`config.mk`:
```
export PLATFORM = asap7
export DESIGN_NAME = sar_conv_ctrl
export DESIGN_NICKNAME = d
export VERILOG_FILES = /design/src/rtl/sar_conv_ctrl.sv
export SDC_FILE = /design/constraint.sdc
export NUM_CORES = 1
export LEC_CHECK = 0
export ABC_CLOCK_PERIOD_IN_PS = 200
export BUFFER_PORTS_ARGS = -buffer_cell BUFx4_ASAP7_75t_R
export CORE_MARGIN = 3
export CORE_UTILIZATION = 48
export CORNER = BC
export DETAILED_ROUTE_END_ITERATION = 8
export GPL_TIMING_DRIVEN = 0
export PLACE_DENSITY = 0.71
export RECOVER_POWER = 50
export SLEW_MARGIN = 20
export SYNTH_ARGS = -nofsm -noshare
export SYNTH_HDL_FRONTEND = slang
export SYNTH_SLANG_ARGS = --single-unit
export TNS_END_PERCENT = 20
```
`constraint.sdc`:
```
# times in ps, capacitances in fF
create_clock -name i_clk -period 200 [get_ports i_clk]
set_input_delay 30 -clock i_clk [delete_from_list [all_inputs] [get_ports i_clk]]
set_output_delay 30 -clock i_clk [all_outputs]
set_load 2 [all_outputs]
```
`src/rtl/sar_conv_ctrl.sv`:
```
// Successive-approximation ADC conversion controller: round-robin channel
// arbitration, sample/hold sequencing and an MSB-first binary search on the DAC.
module sar_conv_ctrl #(
  parameter  int N_CH          = 4,
  parameter  int WIDTH         = 8,
  parameter  int SAMPLE_CYCLES = 4,
  localparam int CW            = (N_CH > 1) ? $clog2(N_CH) : 1
) (
  input  logic             i_clk,
  input  logic             i_rst_n,
  input  logic [N_CH-1:0]  i_ch_req,
  input  logic             i_cmp,
  output logic [CW-1:0]    o_mux_sel,
  output logic             o_sample,
  output logic [WIDTH-1:0] o_dac_code,
  output logic             o_busy,
  output logic             o_res_valid,
  output logic [WIDTH-1:0] o_res_data,
  output logic [CW-1:0]    o_res_ch,
  output logic [N_CH-1:0]  o_ch_ack
);

  localparam int BW = $clog2(WIDTH);
  localparam int SW = (SAMPLE_CYCLES > 1) ? $clog2(SAMPLE_CYCLES) : 1;
  localparam logic [WIDTH-1:0] MSB_CODE = {1'b1, {(WIDTH-1){1'b0}}};

  typedef enum logic [1:0] {
    ST_IDLE,
    ST_SAMPLE,
    ST_CONVERT,
    ST_DONE
  } state_t;

  // Returns {found, channel}: first requester searching upward from last+1.
  function automatic logic [CW:0] rr_pick(input logic [N_CH-1:0] req,
                                          input logic [CW-1:0]   last);
    logic [CW:0] pick;
    int          idx;
    pick = '0;
    for (int k = N_CH; k >= 1; k--) begin
      idx = (int'(last) + k) % N_CH;
      if (req[idx]) pick = {1'b1, CW'(idx)};
    end
    return pick;
  endfunction

  state_t           r_state, w_state_nx;
  logic [SW-1:0]    r_cnt, w_cnt_nx;
  logic [BW-1:0]    r_bit, w_bit_nx;
  logic [WIDTH-1:0] r_code, w_code_nx;
  logic [CW-1:0]    r_mux, w_mux_nx;
  logic             r_sample, w_sample_nx;
  logic             r_busy, w_busy_nx;
  logic             r_res_valid, w_res_valid_nx;
  logic [WIDTH-1:0] r_res_data, w_res_data_nx;
  logic [CW-1:0]    r_res_ch, w_res_ch_nx;
  logic [N_CH-1:0]  r_ack, w_ack_nx;
  logic [CW-1:0]    r_last, w_last_nx;
  logic [CW:0]      w_pick;
  logic [WIDTH-1:0] w_mask;
  logic [WIDTH-1:0] w_kept;

  assign w_pick = rr_pick(i_ch_req, r_last);
  assign w_mask = WIDTH'(1) << r_bit;
  assign w_kept = i_cmp ? r_code : (r_code & ~w_mask);

  always_comb begin
    w_state_nx     = r_state;
    w_cnt_nx       = r_cnt;
    w_bit_nx       = r_bit;
    w_code_nx      = r_code;
    w_mux_nx       = r_mux;
    w_sample_nx    = r_sample;
    w_res_valid_nx = 1'b0;
    w_res_data_nx  = r_res_data;
    w_res_ch_nx    = r_res_ch;
    w_ack_nx       = '0;
    w_last_nx      = r_last;
    case (r_state)
      ST_IDLE: begin
        w_code_nx = MSB_CODE;
        if (w_pick[CW]) begin
          w_mux_nx    = w_pick[CW-1:0];
          w_sample_nx = 1'b1;
          w_cnt_nx    = '0;
          w_state_nx  = ST_SAMPLE;
        end
      end
      ST_SAMPLE: begin
        w_code_nx = MSB_CODE;
        if (r_cnt == SW'(SAMPLE_CYCLES - 1)) begin
          w_sample_nx = 1'b0;
          w_bit_nx    = BW'(WIDTH - 1);
          w_state_nx  = ST_CONVERT;
        end else begin
          w_cnt_nx = r_cnt + 1'b1;
        end
      end
      ST_CONVERT: begin
        // After bit 0 the register holds the final code for the DONE cycle.
        if (r_bit == '0) begin
          w_code_nx  = w_kept;
          w_state_nx = ST_DONE;
        end else begin
          w_code_nx = w_kept | (w_mask >> 1);
          w_bit_nx  = r_bit - 1'b1;
        end
      end
      ST_DONE: begin
        w_res_valid_nx = 1'b1;
        w_res_data_nx  = r_code;
        w_res_ch_nx    = r_mux;
        w_ack_nx       = N_CH'(1) << r_mux;
        w_last_nx      = r_mux;
        w_code_nx      = MSB_CODE;
        w_state_nx     = ST_IDLE;
      end
      default: w_state_nx = ST_IDLE;
    endcase
    w_busy_nx = (w_state_nx != ST_IDLE);
  end

  always_ff @(posedge i_clk or negedge i_rst_n) begin
    if (!i_rst_n) begin
      r_state     <= ST_IDLE;
      r_cnt       <= '0;
      r_bit       <= '0;
      r_code      <= MSB_CODE;
      r_mux       <= '0;
      r_sample    <= 1'b0;
      r_busy      <= 1'b0;
      r_res_valid <= 1'b0;
      r_res_data  <= '0;
      r_res_ch    <= '0;
      r_ack       <= '0;
      r_last      <= CW'(N_CH - 1);
    end else begin
      r_state     <= w_state_nx;
      r_cnt       <= w_cnt_nx;
      r_bit       <= w_bit_nx;
      r_code      <= w_code_nx;
      r_mux       <= w_mux_nx;
      r_sample    <= w_sample_nx;
      r_busy      <= w_busy_nx;
      r_res_valid <= w_res_valid_nx;
      r_res_data  <= w_res_data_nx;
      r_res_ch    <= w_res_ch_nx;
      r_ack       <= w_ack_nx;
      r_last      <= w_last_nx;
    end
  end

  assign o_mux_sel   = r_mux;
  assign o_sample    = r_sample;
  assign o_dac_code  = r_code;
  assign o_busy      = r_busy;
  assign o_res_valid = r_res_valid;
  assign o_res_data  = r_res_data;
  assign o_res_ch    = r_res_ch;
  assign o_ch_ack    = r_ack;

endmodule

```
`asap7_excerpts/config.mk`:
```
# Excerpt of asap7/config.mk
# A value set with ?= is a default, which the design's own settings replace.
export DONT_USE_CELLS          = *x1p*_ASAP7* *xp*_ASAP7*
export DONT_USE_CELLS          += SDF* ICG*
export IO_PLACER_H             ?= M4
export IO_PLACER_V             ?= M5
export MIN_ROUTING_LAYER       ?= M2
export MIN_CLK_ROUTING_LAYER   ?= M4
export MAX_ROUTING_LAYER       ?= M7
```
`asap7_excerpts/tech.lef`:
```
# Excerpt of asap7/lef/asap7_tech_1x_201209.lef
LAYER M1
  TYPE ROUTING ;
  DIRECTION VERTICAL ;
  PITCH 0.036 ;
  WIDTH 0.018 ;
END M1
LAYER M2
  TYPE ROUTING ;
  DIRECTION HORIZONTAL ;
  WIDTH 0.018 ;
  PITCH 0.045 0.036 ;
END M2
LAYER M3
  TYPE ROUTING ;
  DIRECTION VERTICAL ;
  PITCH 0.036 ;
  WIDTH 0.018 ;
END M3
LAYER M4
  TYPE ROUTING ;
  DIRECTION HORIZONTAL ;
  PITCH 0.048 ;
  WIDTH 0.024 ;
END M4
LAYER M5
  TYPE ROUTING ;
  DIRECTION VERTICAL ;
  PITCH 0.048 ;
  WIDTH 0.024 ;
END M5
LAYER M6
  TYPE ROUTING ;
  DIRECTION HORIZONTAL ;
  PITCH 0.064 ;
  WIDTH 0.032 ;
END M6
LAYER M7
  TYPE ROUTING ;
  DIRECTION VERTICAL ;
  PITCH 0.064 ;
  WIDTH 0.032 ;
  TYPE ROUTING ;
  DIRECTION VERTICAL ;
END M7
# Excerpt of asap7/lef/asap7sc7p5t_28_R_1x_220121a.lef
SITE asap7sc7p5t
  CLASS CORE ;
  SIZE 0.054 BY 0.270 ;
END asap7sc7p5t
```
`asap7_excerpts/setRC.tcl`:
```
# Excerpt of asap7/setRC.tcl
# Resistance in kohm and capacitance in fF, per um of wire. Final timing uses extracted values instead.
set_layer_rc -layer M2 -resistance 4.62311E-02 -capacitance 1.84542E-01
set_layer_rc -layer M3 -resistance 3.63251E-02 -capacitance 1.53955E-01
set_layer_rc -layer M4 -resistance 2.03083E-02 -capacitance 1.89434E-01
set_layer_rc -layer M5 -resistance 1.93005E-02 -capacitance 1.71593E-01
set_layer_rc -layer M6 -resistance 1.18619E-02 -capacitance 1.76146E-01
set_layer_rc -layer M7 -resistance 1.25311E-02 -capacitance 1.47030E-01
set_wire_rc -signal -resistance 3.23151E-02 -capacitance 1.73323E-01
set_wire_rc -clock -resistance 5.13971E-02 -capacitance 1.44549E-01
```
`asap7_excerpts/cells.lib`:
```
/* Parts of the Liberty data used for synthesis and timing (excerpt, values as in the source). It
   holds, for a selection of cell families, the type with the most instances after synthesis of the
   first run. Some cells of the worst setup path after synthesis of the first run are included. Some
   of that path's arcs have their delay table, with only the index points near the path's slews and
   loads. Units and nominal conditions, the same in each file, are given once. Everything else is
   left out. */
/* asap7/lib/NLDM/asap7sc7p5t_AO_RVT_FF_nldm_211120.lib.gz */
library (asap7sc7p5t_AO_RVT_FF_nldm_211120) {
  delay_model : table_lookup;
  capacitive_load_unit (1,ff);
  leakage_power_unit : "1pW";
  time_unit : "1ps";
  voltage_unit : "1V";
  nom_temperature : 0;
  nom_voltage : 0.77;
  operating_conditions (PVT_0P77V_0C) {
    process : 1;
    temperature : 0;
    voltage : 0.77;
  }
  cell (AO21x1_ASAP7_75t_R) {
    area : 0.08748;
    leakage_power () {
      value : 82.0151;
    }
    pin (Y) {
      direction : output;
      function : "(A1 * A2) + (B)";
      max_capacitance : 46.08;
    }
    pin (A1) {
      direction : input;
      capacitance : 0.620008;
    }
    pin (A2) {
      direction : input;
      capacitance : 0.634173;
    }
    pin (B) {
      direction : input;
      capacitance : 0.634463;
    }
  }
}
/* asap7/lib/NLDM/asap7sc7p5t_INVBUF_RVT_FF_nldm_220122.lib.gz */
library (asap7sc7p5t_INVBUF_RVT_FF_nldm_211120) {
  lu_table_template (delay_template_7x7_x1) {
    variable_1 : input_net_transition;
    variable_2 : total_output_net_capacitance;
  }
  cell (BUFx12f_ASAP7_75t_R) {
    area : 0.26244;
    pin (Y) {
      direction : output;
      function : "A";
      max_capacitance : 368.64;
      timing () {
        related_pin : "A";
        timing_sense : positive_unate;
        timing_type : combinational;
        cell_rise (delay_template_7x7_x1) {
          index_1 ("10, 20");
          index_2 ("5.76, 11.52, 23.04");
          values ( \
            "13.2901, 15.1454, 18.3575", \
            "15.7783, 17.655, 20.8807" \
          );
        }
      }
    }
    pin (A) {
      direction : input;
      capacitance : 2.60175;
    }
  }
  cell (INVx1_ASAP7_75t_R) {
    area : 0.04374;
    leakage_power () {
      value : 32.6162;
    }
    pin (Y) {
      direction : output;
      function : "!A";
      max_capacitance : 46.08;
    }
    pin (A) {
      direction : input;
      capacitance : 0.683716;
    }
  }
  cell (INVx5_ASAP7_75t_R) {
    area : 0.10206;
    pin (Y) {
      direction : output;
      function : "!A";
      max_capacitance : 184.32;
      timing () {
        related_pin : "A";
        timing_sense : negative_unate;
        timing_type : combinational;
        cell_rise (delay_template_7x7_x1) {
          index_1 ("5, 10, 20, 40");
          index_2 ("2.88, 5.76, 11.52");
          values ( \
            "4.66341, 6.25112, 9.39835", \
            "5.95016, 7.91316, 11.0604", \
            "7.76345, 10.3755, 14.3689", \
            "10.2751, 13.7184, 19.1328" \
          );
        }
      }
    }
    pin (A) {
      direction : input;
      capacitance : 3.22842;
    }
  }
}
/* asap7/lib/NLDM/asap7sc7p5t_OA_RVT_FF_nldm_211120.lib.gz */
library (asap7sc7p5t_OA_RVT_FF_nldm_211120) {
  cell (OA21x2_ASAP7_75t_R) {
    area : 0.10206;
    leakage_power () {
      value : 118.393;
    }
    pin (Y) {
      direction : output;
      function : "(A1 * B) + (A2 * B)";
      max_capacitance : 92.16;
    }
    pin (A1) {
      direction : input;
      capacitance : 0.618357;
    }
    pin (A2) {
      direction : input;
      capacitance : 0.64849;
    }
    pin (B) {
      direction : input;
      capacitance : 0.636321;
    }
  }
}
/* asap7/lib/NLDM/asap7sc7p5t_SIMPLE_RVT_FF_nldm_211120.lib.gz */
library (asap7sc7p5t_SIMPLE_RVT_FF_nldm_250407) {
  lu_table_template (delay_template_7x7) {
    variable_1 : input_net_transition;
    variable_2 : total_output_net_capacitance;
  }
  cell (AND3x2_ASAP7_75t_R) {
    area : 0.10206;
    pin (Y) {
      direction : output;
      function : "(A * B * C)";
      max_capacitance : 92.16;
      timing () {
        related_pin : "C";
        timing_sense : positive_unate;
        timing_type : combinational;
        cell_rise (delay_template_7x7) {
          index_1 ("5, 10");
          index_2 ("1.44, 2.88");
          values ( \
            "20.8595, 23.7911", \
            "21.5565, 24.4839" \
          );
        }
      }
    }
    pin (A) {
      direction : input;
      capacitance : 0.654126;
    }
    pin (B) {
      direction : input;
      capacitance : 0.612335;
    }
    pin (C) {
      direction : input;
      capacitance : 0.645518;
    }
  }
  cell (NAND2x1_ASAP7_75t_R) {
    area : 0.08748;
    cell_leakage_power : 73.0228;
    leakage_power () {
      value : 73.0228;
    }
    pin (Y) {
      direction : output;
      function : "(!A) + (!B)";
      max_capacitance : 46.08;
    }
    pin (A) {
      direction : input;
      capacitance : 1.07898;
    }
    pin (B) {
      direction : input;
      capacitance : 1.08055;
    }
  }
  cell (OR2x2_ASAP7_75t_R) {
    area : 0.08748;
    pin (Y) {
      direction : output;
      function : "(A) + (B)";
      max_capacitance : 92.16;
      timing () {
        related_pin : "B";
        timing_sense : positive_unate;
        timing_type : combinational;
        cell_fall (delay_template_7x7) {
          index_1 ("10, 20");
          index_2 ("1.44, 2.88");
          values ( \
            "17.7157, 20.1673", \
            "20.7449, 23.1828" \
          );
        }
      }
    }
    pin (A) {
      direction : input;
      capacitance : 0.574119;
    }
    pin (B) {
      direction : input;
      capacitance : 0.572042;
    }
  }
}
/* asap7/lib/NLDM/asap7sc7p5t_SEQ_RVT_FF_nldm_220123.lib */
library (asap7sc7p5t_SEQ_RVT_FF_nldm_220123) {
  cell (DFFASRHQNx1_ASAP7_75t_R) {
    area : 0.37908;
    leakage_power () {
      value : 190.671;
    }
    pin (QN) {
      direction : output;
      function : "IQN";
      max_capacitance : 46.08;
    }
    pin (CLK) {
      direction : input;
      capacitance : 0.503152;
    }
    pin (D) {
      direction : input;
      capacitance : 0.623429;
    }
    pin (RESETN) {
      direction : input;
      capacitance : 0.802909;
    }
    pin (SETN) {
      direction : input;
      capacitance : 1.16446;
    }
    ff (IQN,IQNN) {
      clear : "!SETN";
      clocked_on : "CLK";
      next_state : "!D";
      preset : "!RESETN";
    }
  }
}
```
# == Word level (Yosys, flattened, before mapping) ==
# Cells that the tools add are included.
# word_totals
regBits,36
output_inout_bits,27
wordCells,87
# op_classes
add_sub_neg,6
order_cmp,4
n_eq_ne,8
n_shift,2
muxes,34
bitwise,7
reduce_logical,14
# op_table
cell,n
2-to-1 mux 3 bit,6
< comparator 3 x 4 -> 1 bit (second input constant),4
2-to-1 mux 8 bit,2
case mux 8 bit (2 select lines),1
2-to-1 mux 1 bit,11
2-to-1 mux 2 bit,5
AND reduction 3 bit,3
bitwise AND 8 bit,1
binary-select mux 1 bit (select 2 bit),4
!= test 2 bit (second input constant),4
inverter 8 bit,1
bitwise OR 8 x 7 -> 8 bit,1
case mux 2 bit (4 select lines),1
OR reduction 2 bit,4
left shift 1 x 3 -> 8 bit (first input constant),1
adder 2 x 1 -> 2 bit (second input constant),3
equality test 2 bit (second input constant),3
case mux 3 bit (2 select lines),1
nonzero test 2 bit,3
adder 2 bit (second input constant),2
bitwise AND 1 bit (first input constant),4
2-to-1 mux 4 bit,1
case mux 2 bit (2 select lines),1
left shift 1 x 2 -> 4 bit (first input constant),1
other kinds (7),7

# == Depth between registers and ports, before layout ==
# Gate-level depths: netlist of the first run.
# depth
word_depth,13
ltp_mapped,7
ltp_nobuf,5

# == Worst setup path after synthesis of the first run ==
# Ideal clock, no wire load.
# synth_path
path_kind,register to register
startpoint,register r_state[1]
endpoint,register r_ack[1] (netlist: o_ch_ack[1])
t_arrival_ps,133.2
slack_ps,52.0
path_stages_with_launch,7
n_path_buf,3
period_less_slack_ps,148.0
path_cell_list,DFFASRHQNx1 > BUFx6f > OR2x2 > BUFx6f > INVx5 > BUFx12f > AND3x2
# synth_between
elab_chain_cells,2
# synth_lines
element,line_no,text
start: declaration,47,"state_t r_state, w_state_nx;"
start signal: assignment,138,r_state <= w_state_nx;
equality test 2 bit,79,case (r_state)
2-to-1 mux 4 bit,79,
net w_ack_nx[1],57,"logic [N_CH-1:0] r_ack, w_ack_nx;"
end signal: assignment,148,r_ack <= w_ack_nx;
end: declaration,57,
# The timed path passes the listed nets, and every way through them passes these cells.
# A chain may end at the register's enable or synchronous reset.

# == Worst setup path in the final report of the first run ==
# layout_path
startpoint,register r_state[1]
endpoint,register r_res_data[1] (netlist: o_res_data[1])
# layout_between
elab_chain_cells,1
# layout_lines
element,line_no,text
equality test 2 bit,79,
end signal: assignment,146,r_res_data <= w_res_data_nx;
end: declaration,55,"logic [WIDTH-1:0] r_res_data, w_res_data_nx;"
# No other way between the ends.

# == The excerpt's cells in the synthesized netlist of the first run ==
# synth_cells_by_type
cell_type,n,area_um2
INVx1,41,1.793
DFFASRHQNx1,36,13.647
OA21x2,17,1.735
NAND2x1,15,1.312
AO21x1,10,0.875
AND3x2,4,0.408
BUFx12f,2,0.525
INVx5,1,0.102
OR2x2,1,0.087
types not in the excerpt (19),60,6.226
total,187,26.711

# == Cell delays on the worst setup path before layout of the first run ==
# Ideal clock, no wire load.
# synth_launch
path_kind,register to register
launch_clk_at_ps,0.0
# synth_path_arcs
cell_type,pins,edge_in_out,input_transition_ps,fanout,load_fF,cell_delay_ps
DFFASRHQNx1,CLK->QN,rise->fall,0.0,1,1.33,38.3
BUFx6f,A->Y,fall->fall,18.3,9,7.71,18.5
OR2x2,B->Y,fall->fall,10.2,1,1.33,17.6
BUFx6f,A->Y,fall->fall,7.9,7,8.78,15.7
INVx5,A->Y,fall->rise,10.9,4,6.36,8.5
BUFx12f,A->Y,rise->rise,10.6,10,9.92,14.8
AND3x2,C->Y,rise->rise,9.5,1,0.62,19.8
# synth_capture
t_arrival_ps,133.2
required_time_ps,185.2
slack_ps,52.0

==> impl_results.md, run 1 <==
- All-Layer GR Usage: 0.0348
- Initial core utilization: 0.514
- Status: finished, final reports clean
- H-Tree Depth: 2
- Worst Skew: 3.23 ps
- Synthesis-to-layout area growth: 26.0%
- Clock transition at path regs: 23 ps
- Hold_buf cts: 0
- Share of layout cells above drive strength 1: 0.323
- Crit path max-delay family: buffers and inverters
- F_max: 5.64 GHz
- Largest net degree at the start of global routing: 37
- Hold crit path type: in2async
- Slowest-stage cell, CP: DFFASRHQNx1
- Hold Fails Final Rpt: 0
- Post-synthesis xor/xnor area fraction: 0
- Max-slew headroom: 0.602
- Final Cycle Share: 0.886
- Avg Cell Area, Syn: 0.143 µm²
- Post-Route Setup TNS: 0 ps
- Slew @ Worst Pin: 128 ps
- Starting DRT DRC Count: 47
- Final Total Pwr: 1240 µW
- Largest family of logic cells by synthesized area: compound AO/OA/AOI/OAI gates
- CTS tree: built
- Commonest non-fill, non-tap cell in the layout: INVx1
- Postcts setup bufs: 0
- Sw frac: 0.371
- Register area: 13.6 µm²
- Power per cell area: 36,800 nW/µm²
- Ys Warns: 1
- Critical Path Start Type: register
- Cells after DPL: 307
- Routed WL: 494 µm
- Sink Count: 36
- Post-Syn Instances: 187
- CP Cell Sequence: BUFx2 -> OR2x2 -> BUFx2 -> INVx5 -> BUFx12f -> NAND2x1 -> OA21x2
- Final Net Count: 270
- Vias in the first global route: 1,669
- Die Ht: 13.5 µm
- Cell Area, Synth: 26.7 µm²
- Final Setup Violations: 0
- Internal cell power: 778 µW
- Cell Rows: 26
- I/O pins: 34
- Die area: 181 µm²
- Ant. Diodes: 0
- Final ANT Viol Nets: 0
- Switching power: 460 µW
- Worst-Skew Late Latency: 38 ps
- Compound-Gate Fraction of Synth Area: 0.212
- Max FO, Critical Path: 10
- First-pass GRT wire length: 811 µm
- Reg power frac: 0.345
- Fillcell total: 308
- TritonCTS Buffers: 5
- Multi-input gate area: 9.59 µm²
- Overflow after GRT: 0
- DR DRC count: 0
- CP endpoint kind: register
- Root Buffer: BUFx2
- DR vias: 1,749
- Drt wl/cell: 1.57 µm
- CP Class: reg2reg
- Most frequent cell on the critical path: BUFx2
- Hpwl dp: 394 µm
- Peak supply drop: 6.21 mV
- Crit path buf inv count: 4
- Unique masters post-synth: 28
- Port bufs: 33
- Vias per cell: 5.55
- Die width: 13.5 µm
- Adder-Cell Fraction of Synth Area: 0
- RSZ-0062 raised after global routing: no
- Logic gate share of total power: 0.523
- Post_cts resized: 0
- Worst Path Arrival: 202 ps
- Clock Tree Buf Depth: 2
- Max-cap violation count: 0
- DR pass1 iterations: 3
- Synth Register Bits: 36
- Routability cong.: 0.517
- Fin. max-slew vios: 0
- Layout Cells excl Fill: 315
- Leakage: 0.0169 µW
- Post-synthesis simple-gate area fraction: 0.150
- Sequential fraction of the synthesis area: 0.511
- Max stage delay on crit path: 41 ps
- WP data required: 225 ps
- Final core occ: 0.648
- Most frequent cells in the layout: 42 x INVx1, 36 x DFFASRHQNx1, 36 x TIEHIx1
- CORE AREA: 51.9 µm²
- Power share of the clock group: 0.132
- Post-route minimum period: 177 ps
## area by class of cell
type                    count  share of cell area
flip-flops and latches     36               0.406
well taps                  52              0.0451
clock buffers               7              0.0212
tie cells                  36              0.0468
inverters                  44              0.0594
multi-input cells          96               0.285
repair buffers             34               0.101
plain buffers              10              0.0355
## worst reg2reg max path: stages, from the launching register on
cell and delay [ps]:
DFFASRHQNx1 41, BUFx2 24, OR2x2 19, BUFx2 24, INVx5 12, BUFx12f 17
NAND2x1 10, OA21x2 17
## state kept, by name, summed over array words and instances, names as in the netlist
signal / cells
r_state: 2
o_res_valid: 1
r_last: 2
o_sample: 1
o_dac_code: 8
r_cnt: 2
o_busy: 1
o_res_data: 8
o_res_ch: 2
r_bit: 3
o_ch_ack: 4
o_mux_sel: 2
## metrics by stage
stage / instance area, µm² / hold slack (ps) / worst slack, ps
finish: 33.7 / 18.2 / 22.7
global route: 33.7 / 22.2 / 18.0
CTS: 33.8 / 1.81 / 38.2
detailed placement: 33.1 / 39.8 / 44.1
global placement: 33.1 / 39.4 / 44.6
floorplan: 28.2 / 4.21 / 52.0
## kinds of logic (layout without fill, tap and decap cells)
kind of cell,count (synthesis),in the layout
AND/OR/NAND/NOR,44,44
other,1,36
buffers and inverters,54,95
flip-flops,36,36
AO/OA/AOI/OAI,52,52
## layer usage
layer  vias up  wire length [µm]  GRT usage
M7           -                 0          0
M6           0                 0          0
M5           0                31     0.0152
M4          29                40     0.0136
M3          84               236     0.0655
M2         929               184     0.0752
M1         707                 -          -
## power groups by stage
| stage | logic (µW) | clock network (µW) | registers, µW |
|---|---|---|---|
| final | 647 | 163 | 428 |
| after global routing | 684 | 175 | 434 |
| after CTS | 669 | 166 | 429 |
| after detailed placement | 667 | 0 | 438 |
| after global placement | 664 | 0 | 436 |
| after floorplan | 506 | 0 | 432 |
## cell usage after synthesis
cell type / instances / share of area
OR4x1: 2 / 0.0076
AO221x1: 2 / 0.011
AOI22x1: 1 / 0.0055
INVx2: 2 / 0.0044
NAND2x2: 1 / 0.0055
OR3x1: 9 / 0.029
OAI22x1: 1 / 0.0055
BUFx12f: 2 / 0.020
OR2x2: 1 / 0.0033
INVx5: 1 / 0.0038
AO32x1: 4 / 0.017
BUFx2: 3 / 0.0082
INVx1: 41 / 0.067
NOR2x1: 3 / 0.0098
AOI21x1: 8 / 0.035
AND3x1: 1 / 0.0033
DFFASRHQNx1: 36 / 0.51
AND3x2: 4 / 0.015
AO21x1: 10 / 0.033
NAND2x1: 15 / 0.049
OAI21x1: 6 / 0.026
AO22x1: 1 / 0.0049
AND2x2: 8 / 0.026
OA21x2: 17 / 0.065
OA211x2: 2 / 0.0087
BUFx6f: 3 / 0.016
TIEHIx1: 1 / 0.0016
BUFx3: 2 / 0.0066
## worst paths after layout
| kind | slack (ps) | cells past startpoint | startpoint | end |
|---|---|---|---|---|
| max | 23 | 7 | r_state[1] | o_res_data[1] |
| min | 18 | 2 | i_rst_n | o_res_ch[1] |
| max reg2reg | 23 | 7 | r_state[1] | o_res_data[1] |
| min reg2reg | 40 | 1 | o_res_ch[1] | o_res_ch[1] |
| max in group asynchronous | 125 | 2 | i_rst_n | o_dac_code[7] |
| min in group i_clk | 24 | 4 | i_cmp | o_dac_code[0] |
Power figures use the tool's default switching activity.
==> run 2: changes to the inputs <==
CORE_MARGIN = default   (was 3)
==> run 2 against run 1 <==
Register-to-register slack better by 8 ps. Die area shrank 51%. Sequential share of layout area is 0.17 points lower. Global-route usage grew 2.6 points. Cell count is 0.95% higher. Via count down 0.46%. Clock skew grew 0.32 ps. Total power grew 0.14%. Combinational power is essentially flat. Hold slack better by 1.4 ps. Routed wire length down 17%. Critical path depth shrank 1. Critical path type unchanged.
==> impl_results.md, run 2 (synthesis results as in run 1) <==
- Status: finished, final reports clean
- Clock Tree Buf Depth: 2 (unchanged)
- Final Net Count: 270 (unchanged)
- Max stage delay on crit path: 42 ps (about the same)
- DR DRC count: 0 (unchanged)
- Ant. Diodes: 0 (unchanged)
- Final core occ: 0.627 (-0.0213)
- Peak supply drop: 6.56 mV (+5.6%)
- Post-Route Setup TNS: 0 ps (unchanged)
- Power per cell area: 36,700 nW/µm² (-0.30%)
- R2R Setup Slk: 31 ps (+8 ps)
- Cell Rows: 27 (+3.8%)
- Max-cap violation count: 0 (unchanged)
- Hold crit path type: in2async
- Design area: 33.8 µm² (+0.43%)
- H-Tree Depth: 2 (unchanged)
- Die area: 89.5 µm² (-51%)
- Routed WL: 412 µm (-17%)
- DR vias: 1,741 (-0.46%)
- Most frequent cells in the layout: 43 x INVx1, 36 x DFFASRHQNx1, 36 x TIEHIx1
- DP Area: 33.2 µm² (+0.18%)
- Share of layout cells above drive strength 1: 0.322 (-0.00122)
- Hold Fails Final Rpt: 0 (unchanged)
- Post-route minimum period: 169 ps (-8.19 ps)
- I/O pins: 34 (unchanged)
- Commonest non-fill, non-tap cell in the layout: INVx1
- Routability cong.: 0.508 (-1.7%)
- Starting DRT DRC Count: 17 (-64%)
- Reg2Reg Depth: 6 (-1)
- Most frequent cell on the critical path: OA21x2
- Port bufs: 33 (unchanged)
- Die width: 9.46 µm (-30%)
- RSZ-0062 raised after global routing: no
- Worst-Skew Late Latency: 38 ps (about the same)
- CORE AREA: 53.9 µm² (+3.8%)
- Synthesis-to-layout area growth: 26.5%
- Die Ht: 9.46 µm (-30%)
- Sink Count: 36 (unchanged)
- Crit path buf inv count: 2 (-2)
- TritonCTS Buffers: 5 (unchanged)
- WP data required: 228 ps (+3 ps)
- Slew @ Worst Pin: 117 ps (-10.7 ps)
- CP Class: reg2reg
- Reg2reg end: r_bit[0]
- CP endpoint kind: register
- Max FO, Critical Path: 9 (-1)
- Drt wl/cell: 1.30 µm (-17%)
- Worst Path Arrival: 197 ps (-5 ps)
- Max-slew headroom: 0.635 (+0.0333)
- Vias per cell: 5.47 (-1.4%)
- CTS tree: built
- Vias in the first global route: 1,634 (-2.1%)
- First-pass GRT wire length: 700 µm (-14%)
- Leakage: 0.0170 µW (+0.98%)
- Root Buffer: BUFx2
- Initial core utilization: 0.495 (-0.0190)
- RR Startpoint: r_state[1]
- Final Setup Violations: 0 (unchanged)
- Largest net degree at the start of global routing: 37 (unchanged)
- Final Cycle Share: 0.845 (-0.0409)
- Clock transition at path regs: 24 ps (about the same)
- F_max: 5.91 GHz (+4.8%)
- Slowest-stage cell, CP: DFFASRHQNx1
- Worst Skew: 3.55 ps (+0.325 ps)
- All-Layer GR Usage: 0.0611 (+0.0264)
- Critical Path Start Type: register
- DR pass1 iterations: 3 (unchanged)
- Fin. max-slew vios: 0 (unchanged)
- Hold Slack: 19.6 ps (+1.43 ps)
- Final ANT Viol Nets: 0 (unchanged)
- Hpwl dp: 318 µm (-19%)
- CP Cell Sequence: BUFx2 -> INVx1 -> NAND2x1 -> OA21x2 -> OAI21x1 -> OA21x2
- Overflow after GRT: 0 (unchanged)
- Crit path max-delay family: compound AO/OA/AOI/OAI gates
run 2: cell count changes in the layout (fill, tap and decap cells not counted), sizes merged:
cell	before	now
INV	44	45
run 2: power breakdown:
part,switching (µW),internal [µW],leakage (µW)
combinational,319,327,0.0124
sequential,51.8,375,0.00411
clock,89.9,76.5,0.000538
run 2: layer usage:
metal	routed length, µm	global-route usage	up-vias
M1	-	-	708
M3	201	0.121	84
M6	0	0	0
M2	157	0.129	925
M4	36	0.0231	24
M7	0	0	-
M5	16	0.0271	0
run 2: through the flow:
| step | power, µW | setup slack [ps] | std cells |
|---|---|---|---|
| global placement | 1090 | 45.0 | 309 |
| global route | 1290 | 22.2 | 318 |
| CTS | 1260 | 38.0 | 318 |
| finish | 1240 | 30.9 | 318 |
| detailed placement | 1100 | 44.6 | 309 |
| floorplan | 938 | 52.0 | 222 |
run 2: worst max-delay path by stage:
stage                            start           end  slack (ps)  cells past startpoint
after global placement     i_ch_req[1]  o_mux_sel[1]          45                      6
after detailed placement   i_ch_req[1]  o_mux_sel[1]          45                      6
after floorplan             r_state[1]   o_ch_ack[1]          52                      6
after global routing        r_state[1]      r_bit[0]          22                      6
final                       r_state[1]      r_bit[0]          31                      6
after CTS                 o_mux_sel[1]  o_mux_sel[1]          38                      2
run 2: worst reg2reg max path, stage delays in order (launching register included):
cell,delay [ps]
DFFASRHQNx1,42
BUFx2,25
INVx1,19
NAND2x1,25
OA21x2,23
OAI21x1,9
OA21x2,17
run 2: cell type report:
cell class	instances	area, µm²
sequential	36	13.6
inverter	44	1.98
clock inverter	1	0.0729
tie	36	1.57
fill	309	20.1
buffer	10	1.27
tap	54	1.57
clock buffer	7	0.671
timing repair buffer	34	3.41
multi-input combinational	96	9.59
run 2: repair_timing:
action	in CTS	in global routing
hold endpoints to repair	2	0
resized for setup	0	0
setup buffers	0	0
hold buffers	1	0
==> run 3: changes to the inputs <==
ABC_AREA = 1   (was default)
ABC_CLOCK_PERIOD_IN_PS = 140   (was 200)
PLACE_DENSITY = 0.73   (was 0.71)
clock period = 140 ps   (was 200 ps; I/O delays follow)
==> run 3 against run 2 <==
The run now ends with setup timing unresolved. Synthesized area rose by 3.8%. Combinational power grew 100%. Flip-flop and latch count unchanged. Sequential power rose by 41%. Maximum frequency decreased by 7.4%. Sequential share of layout area is 3.9 points lower. Clock skew grew 0.83 ps. Largest cell class unchanged. Largest power group unchanged.
==> impl_results.md, run 3 <==
- Cells after DPL: 329 (+6.5%)
- CP endpoint kind: register
- Slew @ Worst Pin: 119 ps (+1.87 ps)
- Final Setup Violations: 30 (+30)
- R2R Setup Slk: -43 ps (-74 ps)
- Cell Area, Synth: 27.7 µm² (+3.8%)
- DR pass1 iterations: 3 (unchanged)
- Vias per cell: 5.40 (-1.4%)
- Initial core utilization: 0.503 (+0.00789)
- Layout Cells excl Fill: 355 (+12%)
- Starting DRT DRC Count: 49 (+32)
- Clock Tree Buf Depth: 2 (unchanged)
- CP Class: reg2reg
- Hold Fails Final Rpt: 0 (unchanged)
- Critical Path Start Type: register
- Most frequent cells in the layout: 36 x INVx1, 36 x DFFASRHQNx1, 36 x TIEHIx1
- All-Layer GR Usage: 0.0644 (+0.00328)
- Cell Rows: 27 (unchanged)
- Synth area leaders: DFFASRHQNx1 49%, INVx1 8.0%, NOR2x1 6.9%
- Synth Register Bits: 36 (unchanged)
- Final Net Count: 307 (+14%)
- Peak supply drop: 11.3 mV (+72%)
- Most common flop cell mapped by yosys: DFFASRHQNx1
- Leakage: 0.0202 µW (+19%)
- Post-route setup slack: -42.6 ps (-73.5 ps)
- Leading post-synthesis cells by instance count: 51 x INVx1, 36 x DFFASRHQNx1, 22 x NOR2x1
- Largest net degree at the start of global routing: 37 (unchanged)
- Status: complete, but fails checks
- Max-cap violation count: 0 (unchanged)
- RSZ-0062 raised after global routing: yes
- Design area: 37.5 µm² (+11%)
- Ant. Diodes: 0 (unchanged)
- CORE AREA: 55.1 µm² (+2.2%)
- Worst Path Arrival: 209 ps (+12 ps)
- Final ANT Viol Nets: 0 (unchanged)
- Unique masters post-synth: 24 (-14%)
- Die Ht: 9.60 µm (+1.5%)
- Routability cong.: 0.516 (+1.6%)
- Clock transition at path regs: 26 ps (about the same)
- I/O pins: 34 (unchanged)
- Ys Warns: 1 (unchanged)
- Sink Count: 36 (unchanged)
- DR DRC count: 0 (unchanged)
- Top cell type's share of synthesized area: 0.492 (-0.0188)
- Hpwl dp: 330 µm (+3.9%)
- Power per cell area: 57,500 nW/µm² (+57%)
- Synthesis-to-layout area growth: 35.1%
- CTS tree: built
- H-Tree Depth: 2 (unchanged)
- Root Buffer: BUFx2
- Overflow after GRT: 0 (unchanged)
- Final Cycle Share: 1.30 (+0.459)
- Die area: 92.2 µm² (+3.0%)
- Port bufs: 32 (-3.0%)
- Fin. max-slew vios: 0 (unchanged)
- Hold crit path type: in2async
- TritonCTS Buffers: 5 (unchanged)
- First-pass GRT wire length: 745 µm (+6.4%)
- Max-slew headroom: 0.629 (-0.00585)
- Final Total Pwr: 2150 µW (+74%)
- Fillcell total: 298 (-3.6%)
- Post-route minimum period: 183 ps (+13.5 ps)
- WP data required: 166 ps (-62 ps)
- Routed WL: 451 µm (+9.5%)
- F_max: 5.48 GHz (-7.4%)
- Worst Skew: 4.38 ps (+0.825 ps)
- DP Area: 34.1 µm² (+2.8%)
- Share of layout cells above drive strength 1: 0.385 (+0.0634)
- Drt wl/cell: 1.27 µm (-1.9%)
- Hold Slack: 8.39 ps (-11.2 ps)
- Die width: 9.60 µm (+1.5%)
- DR vias: 1,917 (+10%)
- Count leader, synth: INVx1
- Reg2reg end: r_cnt[1]
- Worst-Skew Late Latency: 40 ps (+2 ps)
- Async SR Flop Fraction: 1.00 (unchanged)
- Vias in the first global route: 1,771 (+8.4%)
- Post-synth top area cell: DFFASRHQNx1
- Sequential fraction of the synthesis area: 0.492 (-0.0188)
- Reg2Reg Depth: 6 (unchanged)
- Avg Cell Area, Syn: 0.133 µm² (-6.7%)
- Post-Route Setup TNS: -477 ps (-477 ps)
- Max FO, Critical Path: 9 (unchanged)
- RR Startpoint: r_last[0]
- Post-Syn Instances: 208 (+11%)
- Failing checks: setup timing
[run 3: per-layer routing]
metal / vias to the layer above / global-route usage / routed length, µm
M7: - / 0 / 0
M6: 0 / 0 / 0
M5: 0 / 0.0300 / 20
M4: 25 / 0.0233 / 45
M3: 89 / 0.124 / 212
M2: 1025 / 0.141 / 172
M1: 778 / - / -
[run 3: worst max-delay path by stage]
stage	slack [ps]	start	end	cells after the start
2_1_floorplan	-37	r_last[0]	o_mux_sel[1]	6
3_3_place_gp	-48	r_last[0]	o_busy	7
3_5_place_dp	-47	r_last[0]	o_mux_sel[1]	6
4_1_cts	-44	r_last[0]	r_cnt[0]	7
5_1_grt	-49	r_last[0]	r_cnt[0]	7
6_report	-43	r_last[0]	r_cnt[1]	6
[run 3: power breakdown]
part           switching [µW]  total, µW  internal (µW)  leakage, µW
registers                 103        602            499      0.00395
clock network             139        244            105     0.000560
logic                     670       1310            637       0.0157
total                     912       2150           1240       0.0202
[run 3: cell families after synthesis]
family	after synthesis	share of synthesized area
simple gates	65	0.217
compound gates	48	0.177
flops	36	0.492
xor+xnor	2	0.0116
other cells	1	0.00158
buf+inv	56	0.101
[run 3: metrics by stage]
stage / worst slack (ps) / util
detailed placement: -46.9 / 0.619
global route: -48.9 / 0.680
floorplan: -36.8 / -
global placement: -48.0 / 0.619
CTS: -44.5 / 0.649
finish: -42.6 / 0.680
[run 3: what timing repair did]
| item | in CTS | in global routing |
|---|---|---|
| hold buffers | 1 | 0 |
| setup buffers | 6 | 11 |
| pin swaps | 3 | 9 |
| cloned | 0 | 0 |
| endpoints found under the setup margin | 31 | 43 |
| hold endpoints to repair | 33 | 0 |
| gates resized for setup | 19 | 25 |
[run 3: cell type report]
class,count,area [µm²],share of cell area
clock inverter,2,0.160,0.00428
sequential,36,13.6,0.364
multi-input combinational,115,11.8,0.315
clock buffer,6,0.598,0.0160
inverter,52,2.57,0.0685
tap,54,1.57,0.0420
buffer,4,0.539,0.0144
tie,36,1.57,0.0420
timing repair buffer,50,5.02,0.134
[run 3: critical path, stage by stage (launching register included)]
cell and delay, ps:
DFFASRHQNx1 50, BUFx12 26, NAND2x2 12, AND4x1 29, AOI21x1 20, INVx4 12, OA21x2 17
